==> config.mk <==
export PLATFORM = asap7
export DESIGN_NAME = ps2_cmd_sched
export DESIGN_NICKNAME = d
export VERILOG_FILES = /design/src/rtl/ps2_cmd_sched.sv
export SDC_FILE = /design/constraint.sdc
export NUM_CORES = 1
export LEC_CHECK = 0
export BUFFER_PORTS_ARGS = -buffer_cell BUFx4_ASAP7_75t_R
export CAP_MARGIN = 20
export CORE_ASPECT_RATIO = 1.4
export CORE_MARGIN = 3
export CORE_UTILIZATION = 61
export CORNER = BC
export CTS_CLUSTER_DIAMETER = 10
export DETAILED_ROUTE_END_ITERATION = 10
export PLACE_DENSITY = 0.86
export SYNTH_ARGS = -nofsm -noshare
export SYNTH_HDL_FRONTEND = slang
export SYNTH_SLANG_ARGS = --single-unit
==> constraint.sdc <==
# times in ps, capacitances in fF
create_clock -name clk6x -period 400 [get_ports clk6x]
set_clock_uncertainty 20 [all_clocks]
set_input_delay 40 -clock clk6x [delete_from_list [all_inputs] [get_ports clk6x]]
set_output_delay 40 -clock clk6x [all_outputs]
set_load 3 [all_outputs]
==> src/rtl/ps2_cmd_sched.sv <==
`default_nettype none
// ============================================================================
// Module      : ps2_cmd_sched
// Description : Command scheduler for the host-to-device channel of the PS2
//               keyboard port. Arbitrates between the SMC host path and an
//               optional keyboard init sequencer, issues one command at a
//               time to ps2_port, supervises ACK / error / timeout, retries
//               failed commands and publishes the host command status.
//
// Build option: PS2_INIT_SEQ_EN
//               defined   -> init sequencer present (0xFF then 0xF4),
//                            auto-run once after reset, re-run on
//                            init_start_i.
//               undefined -> host jobs only, init_start_i ignored,
//                            init_done_o tied high.
//
// Ports       : clk6x          system clock (48 MHz)
//               resetn         asynchronous active-low reset
//               ck1us          1 us tick, one clock wide
//               host_cmd_i     host command byte
//               host_cmd_v_i   host command strobe
//               host_busy_o    host command latched, not yet finished
//               host_stat_o    00 idle, 01 pending, FA acked, FE failed
//               init_start_i   request to (re)run the init sequence
//               init_done_o    init sequence completed (level)
//               ps2_cmd_o      byte to ps2_port
//               ps2_cmd_v_o    one-clock send strobe to ps2_port
//               ps2_busy_i     ps2_port busy
//               ps2_acked_i    ps2_port command acknowledged (1T)
//               ps2_errd_i     ps2_port command error (1T)
//
// Revision    : 1.0  initial release
// ============================================================================
module ps2_cmd_sched #(
    parameter int TIMEOUT_US = 20000,
    parameter int MAX_RETRY  = 2
) (
    input  logic       clk6x,
    input  logic       resetn,
    input  logic       ck1us,
    input  logic [7:0] host_cmd_i,
    input  logic       host_cmd_v_i,
    output logic       host_busy_o,
    output logic [7:0] host_stat_o,
    input  logic       init_start_i,
    output logic       init_done_o,
    output logic [7:0] ps2_cmd_o,
    output logic       ps2_cmd_v_o,
    input  logic       ps2_busy_i,
    input  logic       ps2_acked_i,
    input  logic       ps2_errd_i
);

    // Timeout counter is at least 15 bits, wider only if TIMEOUT_US needs it.
    localparam int               c_TMO_W     = ($clog2(TIMEOUT_US + 1) > 15) ?
                                               $clog2(TIMEOUT_US + 1) : 15;
    localparam logic [c_TMO_W-1:0] c_TMO_MAX = c_TMO_W'(TIMEOUT_US);
    localparam logic [2:0]       c_MAX_RETRY = 3'(MAX_RETRY);

    localparam logic [7:0] c_STAT_PEND = 8'h01;
    localparam logic [7:0] c_STAT_ACK  = 8'hFA;
    localparam logic [7:0] c_STAT_ERR  = 8'hFE;

    typedef enum logic [1:0] {
        S_IDLE   = 2'd0,
        S_ISSUE  = 2'd1,
        S_WAIT   = 2'd2,
        S_FINISH = 2'd3
    } state_t;

    state_t               r_state;
    state_t               w_state_nxt;

    logic                 r_host_pend;
    logic [7:0]           r_host_byte;
    logic [7:0]           r_host_stat;
    logic [7:0]           r_cmd;
    logic                 r_job_init;
    logic                 r_job_ok;
    logic [2:0]           r_attempt;
    logic [c_TMO_W-1:0]   r_tmo_cnt;

    logic                 w_init_pend;
    logic [7:0]           w_init_byte;
    logic                 w_load;
    logic                 w_load_init;
    logic                 w_strobe;
    logic                 w_retry;
    logic                 w_done_ok;
    logic                 w_done_fail;
    logic                 w_fin_init;
    logic                 w_unused_ok;

    // ------------------------------------------------------------------------
    // Next-state and control decode
    // ------------------------------------------------------------------------
    always_comb begin
        w_state_nxt = r_state;
        w_load      = 1'b0;
        w_load_init = 1'b0;
        w_strobe    = 1'b0;
        w_retry     = 1'b0;
        w_done_ok   = 1'b0;
        w_done_fail = 1'b0;
        case (r_state)
            S_IDLE: begin
                // Init wins arbitration; host request stays latched meanwhile.
                if (w_init_pend) begin
                    w_load      = 1'b1;
                    w_load_init = 1'b1;
                    w_state_nxt = S_ISSUE;
                end else if (r_host_pend) begin
                    w_load      = 1'b1;
                    w_state_nxt = S_ISSUE;
                end
            end
            S_ISSUE: begin
                if (!ps2_busy_i) begin
                    w_strobe    = 1'b1;
                    w_state_nxt = S_WAIT;
                end
            end
            S_WAIT: begin
                // A simultaneous error beats ACK; ACK beats a simultaneous
                // timeout because the ACK branch is tested first.
                if (ps2_acked_i && !ps2_errd_i) begin
                    w_done_ok   = 1'b1;
                    w_state_nxt = S_FINISH;
                end else if (ps2_errd_i || (r_tmo_cnt == c_TMO_MAX)) begin
                    if (r_attempt < c_MAX_RETRY) begin
                        w_retry     = 1'b1;
                        w_state_nxt = S_ISSUE;
                    end else begin
                        w_done_fail = 1'b1;
                        w_state_nxt = S_FINISH;
                    end
                end
            end
            S_FINISH: begin
                w_state_nxt = S_IDLE;
            end
            default: begin
                w_state_nxt = S_IDLE;
            end
        endcase
    end

    assign w_fin_init = (r_state == S_FINISH) && r_job_init;

    // ------------------------------------------------------------------------
    // State register and job datapath
    // ------------------------------------------------------------------------
    always_ff @(posedge clk6x or negedge resetn) begin
        if (!resetn) begin
            r_state     <= S_IDLE;
            r_host_pend <= 1'b0;
            r_host_byte <= 8'h00;
            r_host_stat <= 8'h00;
            r_cmd       <= 8'h00;
            r_job_init  <= 1'b0;
            r_job_ok    <= 1'b0;
            r_attempt   <= 3'd0;
            r_tmo_cnt   <= '0;
        end else begin
            r_state <= w_state_nxt;

            if (w_load) begin
                r_cmd      <= w_load_init ? w_init_byte : r_host_byte;
                r_job_init <= w_load_init;
                r_attempt  <= 3'd0;
            end else if (w_retry) begin
                r_attempt  <= r_attempt + 3'd1;
            end

            // Saturating count of 1 us ticks since the last strobe.
            if (w_strobe) begin
                r_tmo_cnt <= '0;
            end else if ((r_state == S_WAIT) && ck1us && (r_tmo_cnt != c_TMO_MAX)) begin
                r_tmo_cnt <= r_tmo_cnt + 1'b1;
            end

            if (w_done_ok) begin
                r_job_ok <= 1'b1;
            end else if (w_done_fail) begin
                r_job_ok <= 1'b0;
            end

            // A new host command can only be accepted with no host job
            // pending, so it never collides with the host FINISH update.
            if (host_cmd_v_i && !r_host_pend) begin
                r_host_pend <= 1'b1;
                r_host_byte <= host_cmd_i;
                r_host_stat <= c_STAT_PEND;
            end else if ((r_state == S_FINISH) && !r_job_init) begin
                r_host_pend <= 1'b0;
                r_host_stat <= r_job_ok ? c_STAT_ACK : c_STAT_ERR;
            end
        end
    end

    // ------------------------------------------------------------------------
    // Init sequencer
    // ------------------------------------------------------------------------
`ifdef PS2_INIT_SEQ_EN
    logic r_boot_done;
    logic r_init_pend;
    logic r_init_step;
    logic r_init_done;
    logic r_init_err;
    logic w_init_req;
    logic w_init_last;

    // Auto-request on the first clock after reset release.
    assign w_init_req  = init_start_i || !r_boot_done;
    // Last step finishes on success of step 1 or on any failed step.
    assign w_init_last = w_fin_init && (r_init_step || !r_job_ok);

    always_ff @(posedge clk6x or negedge resetn) begin
        if (!resetn) begin
            r_boot_done <= 1'b0;
            r_init_pend <= 1'b0;
            r_init_step <= 1'b0;
            r_init_done <= 1'b0;
            r_init_err  <= 1'b0;
        end else begin
            r_boot_done <= 1'b1;
            if (w_fin_init) begin
                if (w_init_last) begin
                    r_init_pend <= 1'b0;
                    r_init_step <= 1'b0;
                    r_init_done <= 1'b1;
                    r_init_err  <= !r_job_ok;
                end else begin
                    r_init_step <= 1'b1;
                end
            end else if (w_init_req && !r_init_pend) begin
                // Pending stays set for the whole sequence, so further
                // requests while running are absorbed here.
                r_init_pend <= 1'b1;
                r_init_step <= 1'b0;
                r_init_done <= 1'b0;
                r_init_err  <= 1'b0;
            end
        end
    end

    assign w_init_pend = r_init_pend;
    assign w_init_byte = r_init_step ? 8'hF4 : 8'hFF;
    // Rises combinationally in the FINISH cycle of the last step.
    assign init_done_o = r_init_done || w_init_last;
    // Error flag is held for debug visibility only.
    assign w_unused_ok = &{1'b0, r_init_err};
`else
    assign w_init_pend = 1'b0;
    assign w_init_byte = 8'h00;
    assign init_done_o = 1'b1;
    assign w_unused_ok = &{1'b0, init_start_i, w_fin_init};
`endif

    assign host_busy_o = r_host_pend;
    assign host_stat_o = r_host_stat;
    assign ps2_cmd_o   = r_cmd;
    assign ps2_cmd_v_o = w_strobe;

endmodule
`default_nettype wire

==> asap7_excerpts/config.mk <==
# Excerpt of asap7/config.mk
# A value set with ?= is a default, which the design's own settings replace.
export DONT_USE_CELLS          = *x1p*_ASAP7* *xp*_ASAP7*
export DONT_USE_CELLS          += SDF* ICG*
export MIN_ROUTING_LAYER       ?= M2
export MIN_CLK_ROUTING_LAYER   ?= M4
export MAX_ROUTING_LAYER       ?= M7
==> asap7_excerpts/tech.lef <==
# Excerpt of asap7/lef/asap7_tech_1x_201209.lef
LAYER M1
  TYPE ROUTING ;
  DIRECTION VERTICAL ;
  PITCH 0.036 ;
  WIDTH 0.018 ;
END M1
LAYER M2
  TYPE ROUTING ;
  DIRECTION HORIZONTAL ;
  WIDTH 0.018 ;
  PITCH 0.045 0.036 ;
END M2
LAYER M3
  TYPE ROUTING ;
  DIRECTION VERTICAL ;
  PITCH 0.036 ;
  WIDTH 0.018 ;
END M3
LAYER M4
  TYPE ROUTING ;
  DIRECTION HORIZONTAL ;
  PITCH 0.048 ;
  WIDTH 0.024 ;
END M4
LAYER M5
  TYPE ROUTING ;
  DIRECTION VERTICAL ;
  PITCH 0.048 ;
  WIDTH 0.024 ;
END M5
LAYER M6
  TYPE ROUTING ;
  DIRECTION HORIZONTAL ;
  PITCH 0.064 ;
  WIDTH 0.032 ;
END M6
LAYER M7
  TYPE ROUTING ;
  DIRECTION VERTICAL ;
  PITCH 0.064 ;
  WIDTH 0.032 ;
  TYPE ROUTING ;
  DIRECTION VERTICAL ;
END M7
# Excerpt of asap7/lef/asap7sc7p5t_28_R_1x_220121a.lef
SITE asap7sc7p5t
  CLASS CORE ;
  SIZE 0.054 BY 0.270 ;
END asap7sc7p5t
==> asap7_excerpts/setRC.tcl <==
# Excerpt of asap7/setRC.tcl
# kohm/um and fF/um, for estimates until the routed wires are extracted.
set_layer_rc -layer M2 -resistance 4.62311E-02 -capacitance 1.84542E-01
set_layer_rc -layer M3 -resistance 3.63251E-02 -capacitance 1.53955E-01
set_layer_rc -layer M4 -resistance 2.03083E-02 -capacitance 1.89434E-01
set_layer_rc -layer M5 -resistance 1.93005E-02 -capacitance 1.71593E-01
set_layer_rc -layer M6 -resistance 1.18619E-02 -capacitance 1.76146E-01
set_layer_rc -layer M7 -resistance 1.25311E-02 -capacitance 1.47030E-01
set_wire_rc -signal -resistance 3.23151E-02 -capacitance 1.73323E-01
set_wire_rc -clock -resistance 5.13971E-02 -capacitance 1.44549E-01
==> asap7_excerpts/cells.lib <==
/* Excerpt of the cell library that the flow read, with its values unchanged. It holds, for a
   selection of cell families, the type with the most total area after synthesis of run 1. Some
   cells of the worst setup path after synthesis of run 1 are included. Some of that path's arcs
   have their delay table, with only the index points near the path's slews and loads. Units and
   nominal conditions, the same in each file, are given once. Everything else is left out. */
/* asap7/lib/NLDM/asap7sc7p5t_AO_RVT_FF_nldm_211120.lib.gz */
library (asap7sc7p5t_AO_RVT_FF_nldm_211120) {
  delay_model : table_lookup;
  capacitive_load_unit (1,ff);
  leakage_power_unit : "1pW";
  time_unit : "1ps";
  voltage_unit : "1V";
  input_threshold_pct_fall : 50;
  input_threshold_pct_rise : 50;
  nom_temperature : 0;
  nom_voltage : 0.77;
  output_threshold_pct_fall : 50;
  output_threshold_pct_rise : 50;
  slew_lower_threshold_pct_fall : 10;
  slew_lower_threshold_pct_rise : 10;
  slew_upper_threshold_pct_fall : 90;
  slew_upper_threshold_pct_rise : 90;
  operating_conditions (PVT_0P77V_0C) {
    process : 1;
    temperature : 0;
    voltage : 0.77;
  }
  cell (AO21x1_ASAP7_75t_R) {
    area : 0.08748;
    leakage_power () {
      value : 82.0151;
    }
    pin (Y) {
      direction : output;
      function : "(A1 * A2) + (B)";
      max_capacitance : 46.08;
    }
    pin (A1) {
      direction : input;
      capacitance : 0.620008;
    }
    pin (A2) {
      direction : input;
      capacitance : 0.634173;
    }
    pin (B) {
      direction : input;
      capacitance : 0.634463;
    }
  }
}
/* asap7/lib/NLDM/asap7sc7p5t_INVBUF_RVT_FF_nldm_220122.lib.gz */
library (asap7sc7p5t_INVBUF_RVT_FF_nldm_211120) {
  lu_table_template (delay_template_7x7_x1) {
    variable_1 : input_net_transition;
    variable_2 : total_output_net_capacitance;
  }
  cell (BUFx6f_ASAP7_75t_R) {
    area : 0.1458;
    pin (Y) {
      direction : output;
      function : "A";
      max_capacitance : 184.32;
      timing () {
        related_pin : "A";
        timing_sense : positive_unate;
        timing_type : combinational;
        cell_fall (delay_template_7x7_x1) {
          index_1 ("10, 20, 40");
          index_2 ("2.88, 5.76, 11.52");
          values ( \
            "13.3651, 14.9841, 17.745", \
            "16.4406, 18.0847, 20.795", \
            "20.8547, 22.59, 25.426" \
          );
        }
      }
    }
    pin (A) {
      direction : input;
      capacitance : 1.33316;
    }
  }
}
/* asap7/lib/NLDM/asap7sc7p5t_OA_RVT_FF_nldm_211120.lib.gz */
library (asap7sc7p5t_OA_RVT_FF_nldm_211120) {
  cell (OAI21x1_ASAP7_75t_R) {
    area : 0.11664;
    leakage_power () {
      value : 91.5746;
    }
    pin (Y) {
      direction : output;
      function : "(!A1 * !A2) + (!B)";
      max_capacitance : 46.08;
    }
    pin (A1) {
      direction : input;
      capacitance : 1.23921;
    }
    pin (A2) {
      direction : input;
      capacitance : 1.07892;
    }
    pin (B) {
      direction : input;
      capacitance : 1.37889;
    }
  }
}
/* asap7/lib/NLDM/asap7sc7p5t_SIMPLE_RVT_FF_nldm_211120.lib.gz */
library (asap7sc7p5t_SIMPLE_RVT_FF_nldm_250407) {
  lu_table_template (delay_template_7x7) {
    variable_1 : input_net_transition;
    variable_2 : total_output_net_capacitance;
  }
  cell (NAND2x1_ASAP7_75t_R) {
    area : 0.08748;
    cell_leakage_power : 73.0228;
    leakage_power () {
      value : 73.0228;
    }
    pin (Y) {
      direction : output;
      function : "(!A) + (!B)";
      max_capacitance : 46.08;
    }
    pin (A) {
      direction : input;
      capacitance : 1.07898;
    }
    pin (B) {
      direction : input;
      capacitance : 1.08055;
    }
  }
  cell (OR4x1_ASAP7_75t_R) {
    area : 0.10206;
    pin (Y) {
      direction : output;
      function : "(A) + (B) + (C) + (D)";
      max_capacitance : 46.08;
      timing () {
        related_pin : "D";
        timing_sense : positive_unate;
        timing_type : combinational;
        cell_fall (delay_template_7x7) {
          index_1 ("5, 10");
          index_2 ("0.72, 1.44, 2.88");
          values ( \
            "25.4774, 28.3551, 33.0621", \
            "26.2724, 29.148, 33.85" \
          );
        }
      }
    }
    pin (A) {
      direction : input;
      capacitance : 0.65693;
    }
    pin (B) {
      direction : input;
      capacitance : 0.613645;
    }
    pin (C) {
      direction : input;
      capacitance : 0.612334;
    }
    pin (D) {
      direction : input;
      capacitance : 0.630443;
    }
  }
  cell (XOR2x2_ASAP7_75t_R) {
    area : 0.16038;
    pin (Y) {
      direction : output;
      function : "(A * !B) + (!A * B)";
      max_capacitance : 92.16;
      timing () {
        related_pin : "B";
        timing_sense : non_unate;
        timing_type : combinational;
        cell_rise (delay_template_7x7) {
          index_1 ("10, 20, 40, 80");
          index_2 ("1.44, 2.88, 5.76");
          values ( \
            "25.3921, 28.0178, 32.4869", \
            "28.3523, 30.9757, 35.4471", \
            "32.7811, 35.3928, 39.8584", \
            "39.2371, 41.8523, 46.3264" \
          );
        }
      }
    }
    pin (A) {
      direction : input;
      capacitance : 0.995826;
    }
    pin (B) {
      direction : input;
      capacitance : 1.08174;
    }
  }
}
/* asap7/lib/NLDM/asap7sc7p5t_SEQ_RVT_FF_nldm_220123.lib */
library (asap7sc7p5t_SEQ_RVT_FF_nldm_220123) {
  lu_table_template (delay_template_7x7) {
    variable_1 : input_net_transition;
    variable_2 : total_output_net_capacitance;
  }
  cell (DFFASRHQNx1_ASAP7_75t_R) {
    area : 0.37908;
    leakage_power () {
      value : 190.671;
    }
    pin (QN) {
      direction : output;
      function : "IQN";
      max_capacitance : 46.08;
      timing () {
        related_pin : "CLK";
        timing_sense : non_unate;
        timing_type : rising_edge;
        cell_fall (delay_template_7x7) {
          index_1 ("5, 10");
          index_2 ("0.72, 1.44");
          values ( \
            "36.5224, 40.4407", \
            "38.0546, 41.9779" \
          );
        }
      }
    }
    pin (CLK) {
      direction : input;
      capacitance : 0.503152;
    }
    pin (D) {
      direction : input;
      capacitance : 0.623429;
    }
    pin (RESETN) {
      direction : input;
      capacitance : 0.802909;
    }
    pin (SETN) {
      direction : input;
      capacitance : 1.16446;
    }
    ff (IQN,IQNN) {
      clear : "!SETN";
      clocked_on : "CLK";
      next_state : "!D";
      preset : "!RESETN";
    }
  }
}
* The excerpt's cells in the synthesized netlist of run 1
** Instances and area
- DFFASRHQNx1 :: count 40, total area 15.163 µm²
- AO21x1 :: count 15, total area 1.312 µm²
- NAND2x1 :: count 14, total area 1.225 µm²
- OAI21x1 :: count 9, total area 1.050 µm²
- XOR2x2 :: count 4, total area 0.642 µm²
- OR4x1 :: count 3, total area 0.306 µm²
- BUFx6f :: count 1, total area 0.146 µm²
- types not in the excerpt (17) :: count 106, total area 8.865 µm²
- total :: count 192, total area 28.708 µm²

* Cell delays on the worst setup path before layout of run 1
Ideal clock, no wire load.
** Launch
- Path kind :: flip-flop to flip-flop
- Clock arrival at the launching flip-flop :: 0.0 ps
** Arcs
- DFFASRHQNx1 :: timing arc CLK->QN, transitions rise->fall, input slew 0.0 ps, load capacitance 1.33 fF, arc delay 38.3 ps, arrival at the output 38.3 ps
- BUFx6f :: timing arc A->Y, transitions fall->fall, input slew 18.3 ps, load capacitance 5.22 fF, arc delay 17.3 ps, arrival at the output 55.6 ps
- OR4x1 :: timing arc D->Y, transitions fall->fall, input slew 8.1 ps, load capacitance 2.45 fF, arc delay 32.2 ps, arrival at the output 87.7 ps
- OR2x2 :: timing arc A->Y, transitions fall->fall, input slew 19.0 ps, load capacitance 2.17 fF, arc delay 21.1 ps, arrival at the output 108.8 ps
- OR5x1 :: timing arc D->Y, transitions fall->fall, input slew 9.9 ps, load capacitance 3.33 fF, arc delay 41.6 ps, arrival at the output 150.4 ps
- XOR2x2 :: timing arc B->Y, transitions fall->rise, input slew 24.8 ps, load capacitance 0.58 fF, arc delay 27.9 ps, arrival at the output 178.2 ps
- AND2x2 :: timing arc B->Y, transitions rise->rise, input slew 6.8 ps, load capacitance 0.62 fF, arc delay 13.6 ps, arrival at the output 191.9 ps
** End of the path
- Data arrival time :: 191.9 ps
- Required time :: 365.4 ps
- Slack :: 173.5 ps

==> results of run 1 <==
synthesized netlist by cell type, types with 2 or more instances:
cell type / number / share of area
AND2x2: 10 / 0.030
AND3x1: 8 / 0.024
AND5x1: 2 / 0.0081
AO21x1: 15 / 0.046
BUFx2: 13 / 0.033
DFFASRHQNx1: 40 / 0.53
INVx1: 22 / 0.034
NAND2x1: 14 / 0.043
NOR2x1: 10 / 0.030
OA211x2: 8 / 0.033
OA21x2: 8 / 0.028
OAI21x1: 9 / 0.037
OR2x2: 5 / 0.015
OR3x1: 11 / 0.034
OR4x1: 3 / 0.011
OR5x1: 3 / 0.012
XOR2x2: 4 / 0.022
metal layers:
layer,vias to the layer above,routed length (µm)
M1,740,-
M2,1017,183
M3,119,271
M4,24,55
M5,0,30
M6,0,0
M7,-,0
critical path: stages (launching register included):
cell and delay, ps:
DFFASRHQNx1 57, INVx1 19, OR3x1 52, INVx1 14, BUFx4 22
placed cells by master, fill, tap and decap left out, types with 9 or more instances in the layout:
master        n
NOR2x1       10
NAND2x1      14
AO21x1       15
OAI21x1       9
BUFx4        32
DFFASRHQNx1  40
TIEHIx1      41
INVx1        22
AND2x2       10
BUFx2        17
OR3x1        11
what timing repair did:
item                                   CTS  global route
hold buffers                            10             1
gates resized for setup                  0             0
endpoints found under the hold margin   49             5
final timing paths:
| check | startpoint | cells after the start | endpoint | slack [ps] |
|---|---|---|---|---|
| hold reg to reg | r_job_ok | 1 | r_job_ok | 18 |
| setup / recovery | r_state[1] | 4 | ps2_cmd_v_o | 130 |
| hold / removal | ps2_acked_i | 4 | r_job_ok | 7 |
| min in group asynchronous | resetn | 3 | r_host_byte[0] | 12 |
| max in group asynchronous | resetn | 3 | r_tmo_cnt[4] | 326 |
| setup reg to reg | r_tmo_cnt[0] | 5 | r_tmo_cnt[10] | 157 |
per-stage QoR:
stage               power (mW)  area [µm²]  cells
floorplan                0.451        30.5    232
global placement         0.515        34.3    308
detailed placement       0.518        34.3    308
CTS                      0.606        35.8    326
global route             0.625        35.9    327
finish                   0.600        35.9    327
logic make-up (layout without fill, tap and decap cells):
kind of cell	after synthesis	count (layout)	share of synthesized area
flip-flops	40	40	0.528
XOR/XNOR	5	5	0.0284
AO/OA/AOI/OAI	42	42	0.152
buffers and inverters	36	73	0.0716
other	1	41	0.00152
AND/OR/NAND/NOR	68	68	0.218
flip-flops by register name, summed over array words and instances, names as in the netlist:
register / count
host_stat_o: 3
r_job_ok: 1
r_host_byte: 8
ps2_cmd_o: 8
r_tmo_cnt: 15
r_attempt: 3
r_state: 2
power breakdown:
group	internal (mW)	total, mW	switching (mW)
Combinational	0.143	0.284	0.140
Sequential	0.193	0.229	0.0366
Clock	0.0383	0.0866	0.0483
final cells by class:
cell class              instances  area share
well taps                      58      0.0472
repair buffers                 43       0.113
multi-input cells             115       0.319
clock buffers                   7      0.0187
clock inverters                 1     0.00203
inverters                      22      0.0268
tie cells                      41      0.0500
flip-flops and latches         40       0.423
==> flow_summary.ini, run 1 <==
[floorplan]
rows = 29
fp.coreArea_um2 = 44.8
fp.dieArea_um2 = 167
io_pins = 35
die-height_um = 14.1
initial_core_util = 0.641
die_w_um = 11.8

[power]
p_leak_nw = 16.2
vdd_drop_max_mv = 7.59
power_density_nw_per_um2 = 16700

[clocking]
insertion_delay_ps = 39
h-tree-depth = 2
cts_sinks = 40
postCtsSetupRepairBufs = 0
numCtsBuffers = 5
root_buffer = BUFx2
clk_pin_slew_ps = 26
cts_tree = done
clockBufferDepth = 2

[grt]
grt_use_total = 0.0404
overflow = 0
use_m2 = 0.0795
grt_pass1_wl_um = 866
m4_usage = 0.0175
busiest_layer = M3
grt_max_degree = 41
grt_pass1_vias = 1853
grtUsagem3 = 0.0826

[timing]
hold_violations = 0
hold_ws_ps = 7.09
fin_crit_sh = 0.676
setup_slack_ps = 130
fmax_mhz = 3700
relSlewSlack = 0.623
rsz0062_at_grt = false
finalSetupTns_ps = 0
drv_slew = 0
worstMarginPinSlew_ps = 120
setup-violations-final = 0
fin_crit_ps = 270

[critical_path]
crit_arrival_ps = 210
worstPathMaxFanout = 17
startpoint_type = register
endpoint_kind = primary output
cp.required_ps = 340
crit_type = reg -> out

[logic_synthesis]
ys_types = 24
async_flop_share = 1.00
ys_warn_count = 1
syn_area_um2 = 28.7
synth_flop_cell = DFFASRHQNx1
synth-seq-area-share = 0.528
syn-mean-instance-area_um2 = 0.150
syn-instance-count = 192
yosys_register_bits = 40

[detailed_routing]
drt-pass1-iter-count = 2
ant_nets = 0
routed_wl_um = 540
viasPerCell = 5.81
detail_route.drc_violations = 0
wl_per_cell_um = 1.65
first_iter_violations = 105
vias = 1900

[finish]
multi_input_comb_area_um2 = 11.4
n_fill_cell = 231
synthToLayoutAreaGrowth_pct = 24.9
antenna_cells = 0
fin_nets = 284
seqCellArea_um2 = 15.2
utilization = 0.800
drive_gt1_frac = 0.323

[place]
hpwlAfterDp_um = 412
numPortBuffers = 32
gp_congestion = 0.509
dpl_worst_slack_ps = 163

[status]
status = completed

[run]
maxCapViolations = 0

[worst_hold_path]
hold_class = in -> reg
No activity file was read; power rests on OpenSTA's default activity.
==> inputs of run 2 (changes only) <==
- CORE_UTILIZATION: 61 -> 57
- PLACE_DENSITY: 0.86 -> 0.81
- clock period: 400 -> 270 ps (I/O delays scaled with it)
==> run 2 against run 1 <==
Net effect: setup slack got worse by 120 ps; utilization decreased by 3.6 points; flip-flop and latch count unchanged; largest cell class unchanged.
==> flow_summary.ini, run 2 (synthesis gave the netlist of run 1 again) <==
[grt]
grt_pass1_vias = 1904
grt_use_total = 0.0402
grt_pass1_wl_um = 912
grt_max_degree = 41
overflow = 0

[power]
seq_power_share = 0.377
p_int_uw = 550
pwr-share-comb = 0.484
p_leak_nw = 16.8
power_frac_clock = 0.139
switching_share = 0.384
power_density_nw_per_um2 = 24300
switching_power_uw = 343
vdd_drop_max_mv = 4.27

[finish]
fin_nets = 296
utilization = 0.765
drive_gt1_frac = 0.352
largest_reg_flops = 15
n_fill_cell = 261
design_area_um2 = 36.8
layout_commonest_cell = TIEHIx1
layout_common_cells = 41 x TIEHIx1, 40 x DFFASRHQNx1, 32 x BUFx4, 27 x BUFx2, 22 x INVx1
largest-register = r_tmo_cnt
antenna_cells = 0
synthToLayoutAreaGrowth_pct = 28.1

[detailed_routing]
routed_wl_um = 561
ant_nets = 0
viasPerCell = 5.79
wl_per_cell_um = 1.65
first_iter_violations = 63
detail_route.drc_violations = 0
vias = 1973
drt-pass1-iter-count = 2

[floorplan]
fp.dieArea_um2 = 173
fp.coreArea_um2 = 48.1
initial_core_util = 0.597
die-height_um = 14.4
rows = 30
io_pins = 35
die_w_um = 12.0

[place]
hpwlAfterDp_um = 417
numPortBuffers = 32
gp_congestion = 0.510
post_dp_cell_area_um2 = 34.5

[critical_path]
path_depth = 4
crit_chain = INVx1, OR3x1, INVx1, BUFx4
critPathMaxStageDelay_ps = 56
critPathSlowestCell = DFFASRHQNx1
crit_arrival_ps = 209
crit_top_cell = INVx1
startpoint_type = register
endpoint_kind = primary output
worstPathMaxFanout = 17
r2r_cells = 5
crit_type = reg -> out
critPathBufInv = 3
cp.required_ps = 223
critPathTopFamily = flip-flops

[timing]
fin_crit_ps = 256
hold_ws_ps = 3.67
rsz0062_at_grt = false
hold_violations = 0
finalSetupTns_ps = 0
fmax_mhz = 3910
setup-violations-final = 0
drv_slew = 0
relSlewSlack = 0.591
fin_crit_sh = 0.948
worstMarginPinSlew_ps = 131

[clocking]
clockBufferDepth = 2
numCtsBuffers = 5
cts_tree = done
h-tree-depth = 2
cts_resized = 0
postCtsSetupRepairBufs = 0
root_buffer = BUFx2
cts_sinks = 40
cts_hold_buf = 22
insertion_delay_ps = 40
clk_pin_slew_ps = 27

[run]
maxCapViolations = 0

[worst_hold_path]
hold_class = in -> reg
whs_path_depth = 5

[status]
status = completed
## run 2: cell types whose count changed in the layout (fill, tap and decap cells not counted), sizes merged
cell	before	now
INV	23	24
BUF	50	61
## run 2: power by group through the flow
stage          Sequential, mW  Clock (mW)  Combinational (mW)
3_5_place_dp            0.343           0               0.429
5_1_grt                 0.342       0.133               0.457
3_3_place_gp            0.341           0               0.424
6_report                0.337       0.124               0.432
4_1_cts                 0.337       0.126               0.438
2_1_floorplan           0.337           0               0.331
## run 2: cell type report
class                   instances  area, µm²  share of cell area
clock buffers                   6      0.539              0.0147
clock inverters                 2      0.175             0.00476
inverters                      22      0.962              0.0262
multi-input cells             115       11.4               0.311
flip-flops and latches         40       15.2               0.412
well taps                      60       1.75              0.0476
tie cells                      41       1.79              0.0488
repair buffers                 55       4.96               0.135
## run 2: final timing paths
check,startpoint,end,slack [ps]
max,r_state[1],ps2_cmd_v_o,14
min,ps2_acked_i,r_job_ok,4
max reg2reg,r_tmo_cnt[3],r_tmo_cnt[13],33
min reg2reg,r_attempt[1],r_attempt[1],18
max in group asynchronous,resetn,host_stat_o[0],187
min in group asynchronous,resetn,ps2_cmd_o[6],11
## run 2: layer usage
layer	track usage	routed length (µm)
M5	0.0193	31
M3	0.0842	290
M7	0	0
M2	0.0740	189
M6	0	0
M4	0.0181	51
## run 2: metrics by stage
step	power [mW]	cells	setup WS [ps]
floorplan	0.668	232	43.5
detailed placement	0.771	311	37.5
finish	0.893	341	14.1
global placement	0.766	311	38.4
global route	0.932	341	5.36
CTS	0.901	341	13.6
## run 2: worst reg2reg max path, stage delays in order (launching register included)
cell	delay [ps]
DFFASRHQNx1	58
OR4x1	38
OR4x1	39
OR4x1	31
XOR2x2	25
AND2x2	14
==> inputs of run 3 (changes only) <==
- CORE_UTILIZATION: 57 -> 61
- PLACE_DENSITY: 0.81 -> 0.86
- clock period: 270 -> 320 ps (I/O delays scaled with it)
==> run 3 against run 2 <==
Net effect: cell count fell by 2.3%; first-iteration DRC count shrank 37%; clock power down 12%; worst hold slack got worse by 1.8 ps; cell area down 1.3%; critical path depth stayed put; largest cell class unchanged.
==> flow_summary.ini, run 3 (synthesis gave the netlist of run 1 again) <==
[finish]
drive_gt1_frac = 0.338
utilization = 0.810
largest_reg_flops = 15
seqCellArea_um2 = 15.2
largest-register = r_tmo_cnt
multi_input_comb_area_um2 = 11.4
layout_common_cells = 41 x TIEHIx1, 40 x DFFASRHQNx1, 32 x BUFx4, 23 x BUFx2, 22 x INVx1
layout_commonest_cell = TIEHIx1
antenna_cells = 0
design_area_um2 = 36.3
synthToLayoutAreaGrowth_pct = 26.5
n_fill_cell = 220
fin_nets = 290

[detailed_routing]
routed_wl_um = 554
detail_route.drc_violations = 0
m4WireLength_um = 58
ant_nets = 0
drt-pass1-iter-count = 4
wl_per_cell_um = 1.66
viasPerCell = 5.78
wl_m2_um = 181
vias = 1926
first_iter_violations = 40
m3_wirelength_um = 288

[grt]
overflow = 0
busiest_layer = M3
grt_max_degree = 41
m4_usage = 0.0163
grt_pass1_vias = 1795
grtUsagem3 = 0.0866
grt_use_total = 0.0408
use_m2 = 0.0775
grt_pass1_wl_um = 878

[timing]
drv_slew = 0
hold_ws_ps = 1.85
rsz0062_at_grt = false
fin_crit_sh = 0.818
finalSetupTns_ps = 0
setup-violations-final = 0
worstMarginPinSlew_ps = 126
relSlewSlack = 0.608
hold_violations = 0
fmax_mhz = 3820
fin_crit_ps = 262

[floorplan]
io_pins = 35
die-height_um = 14.1
fp.dieArea_um2 = 167
die_w_um = 11.8
fp.coreArea_um2 = 44.8
rows = 29
initial_core_util = 0.641

[status]
status = completed

[power]
p_int_uw = 470
switching_share = 0.378
seq_power_share = 0.380
power_frac_clock = 0.145
vdd_drop_max_mv = 10.2
design_power_total_uw = 755
pwr-share-comb = 0.475
switching_power_uw = 285
p_leak_nw = 16.5
power_density_nw_per_um2 = 20800

[place]
gp_congestion = 0.512
post_dp_cell_area_um2 = 34.3
hpwlAfterDp_um = 425
numPortBuffers = 32

[clocking]
cts_resized = 0
root_buffer = BUFx2
clk_pin_slew_ps = 27
cts_sinks = 40
h-tree-depth = 2
insertion_delay_ps = 39
cts_tree = done
numCtsBuffers = 5
clockBufferDepth = 2

[critical_path]
startpoint_type = register
crit_arrival_ps = 210
critPathSlowestCell = DFFASRHQNx1
endpoint_kind = primary output
crit_chain = INVx1, OR3x1, INVx1, BUFx4
crit_type = reg -> out
crit_top_cell = INVx1
critPathMaxStageDelay_ps = 57
cp.required_ps = 268
worstPathMaxFanout = 17

[worst_hold_path]
hold_class = in -> reg

[run]
maxCapViolations = 0
run 3: critical path, delay by kind of cell (launching register included):
family / cells / cell delay, ps
flops: 1 / 57
buf+inv: 3 / 56
simple gates: 1 / 52
run 3: power groups by stage:
| stage | Combinational, mW | Clock, mW | Sequential [mW] |
|---|---|---|---|
| after CTS | 0.361 | 0.111 | 0.287 |
| after detailed placement | 0.356 | 0 | 0.292 |
| final | 0.359 | 0.109 | 0.287 |
| after floorplan | 0.279 | 0 | 0.284 |
| after global routing | 0.377 | 0.114 | 0.291 |
| after global placement | 0.352 | 0 | 0.291 |
run 3: path summary, 6_finish.rpt:
kind,start,end,slack (ps),cells past startpoint
max,r_state[1],ps2_cmd_v_o,58,4
min,host_cmd_i[5],r_host_byte[5],2,3
max reg2reg,r_tmo_cnt[0],r_tmo_cnt[10],76,5
min reg2reg,r_attempt[1],r_attempt[1],18,1
max in group asynchronous,resetn,r_host_byte[6],234,3
min in group asynchronous,resetn,r_host_byte[0],18,3
run 3: repair_timing:
action                    4_1_cts  5_1_grt
hold endpoints to repair       49        4
setup buffers                   0        0
hold buffers                   13        4
run 3: through the flow:
stage	instances	setup WS, ps
after floorplan	232	93.5
after global placement	308	83.0
after detailed placement	308	80.6
after CTS	329	59.0
after global routing	333	52.4
final	333	58.2
run 3: cell type report:
cell class	count	share of cell area
Clock inverter	1	0.00201
Clock buffer	7	0.0185
Inverter	22	0.0265
Tap cell	58	0.0466
Timing Repair Buffer	49	0.124
Multi-Input combinational cell	115	0.315
Tie cell	41	0.0494
Sequential cell	40	0.418
run 3: layer usage:
layer / share of wire / vias to the layer above
M1: - / 751
M2: 0.33 / 1029
M3: 0.52 / 125
M4: 0.10 / 21
M5: 0.045 / 0
M6: 0 / 0
M7: 0 / -
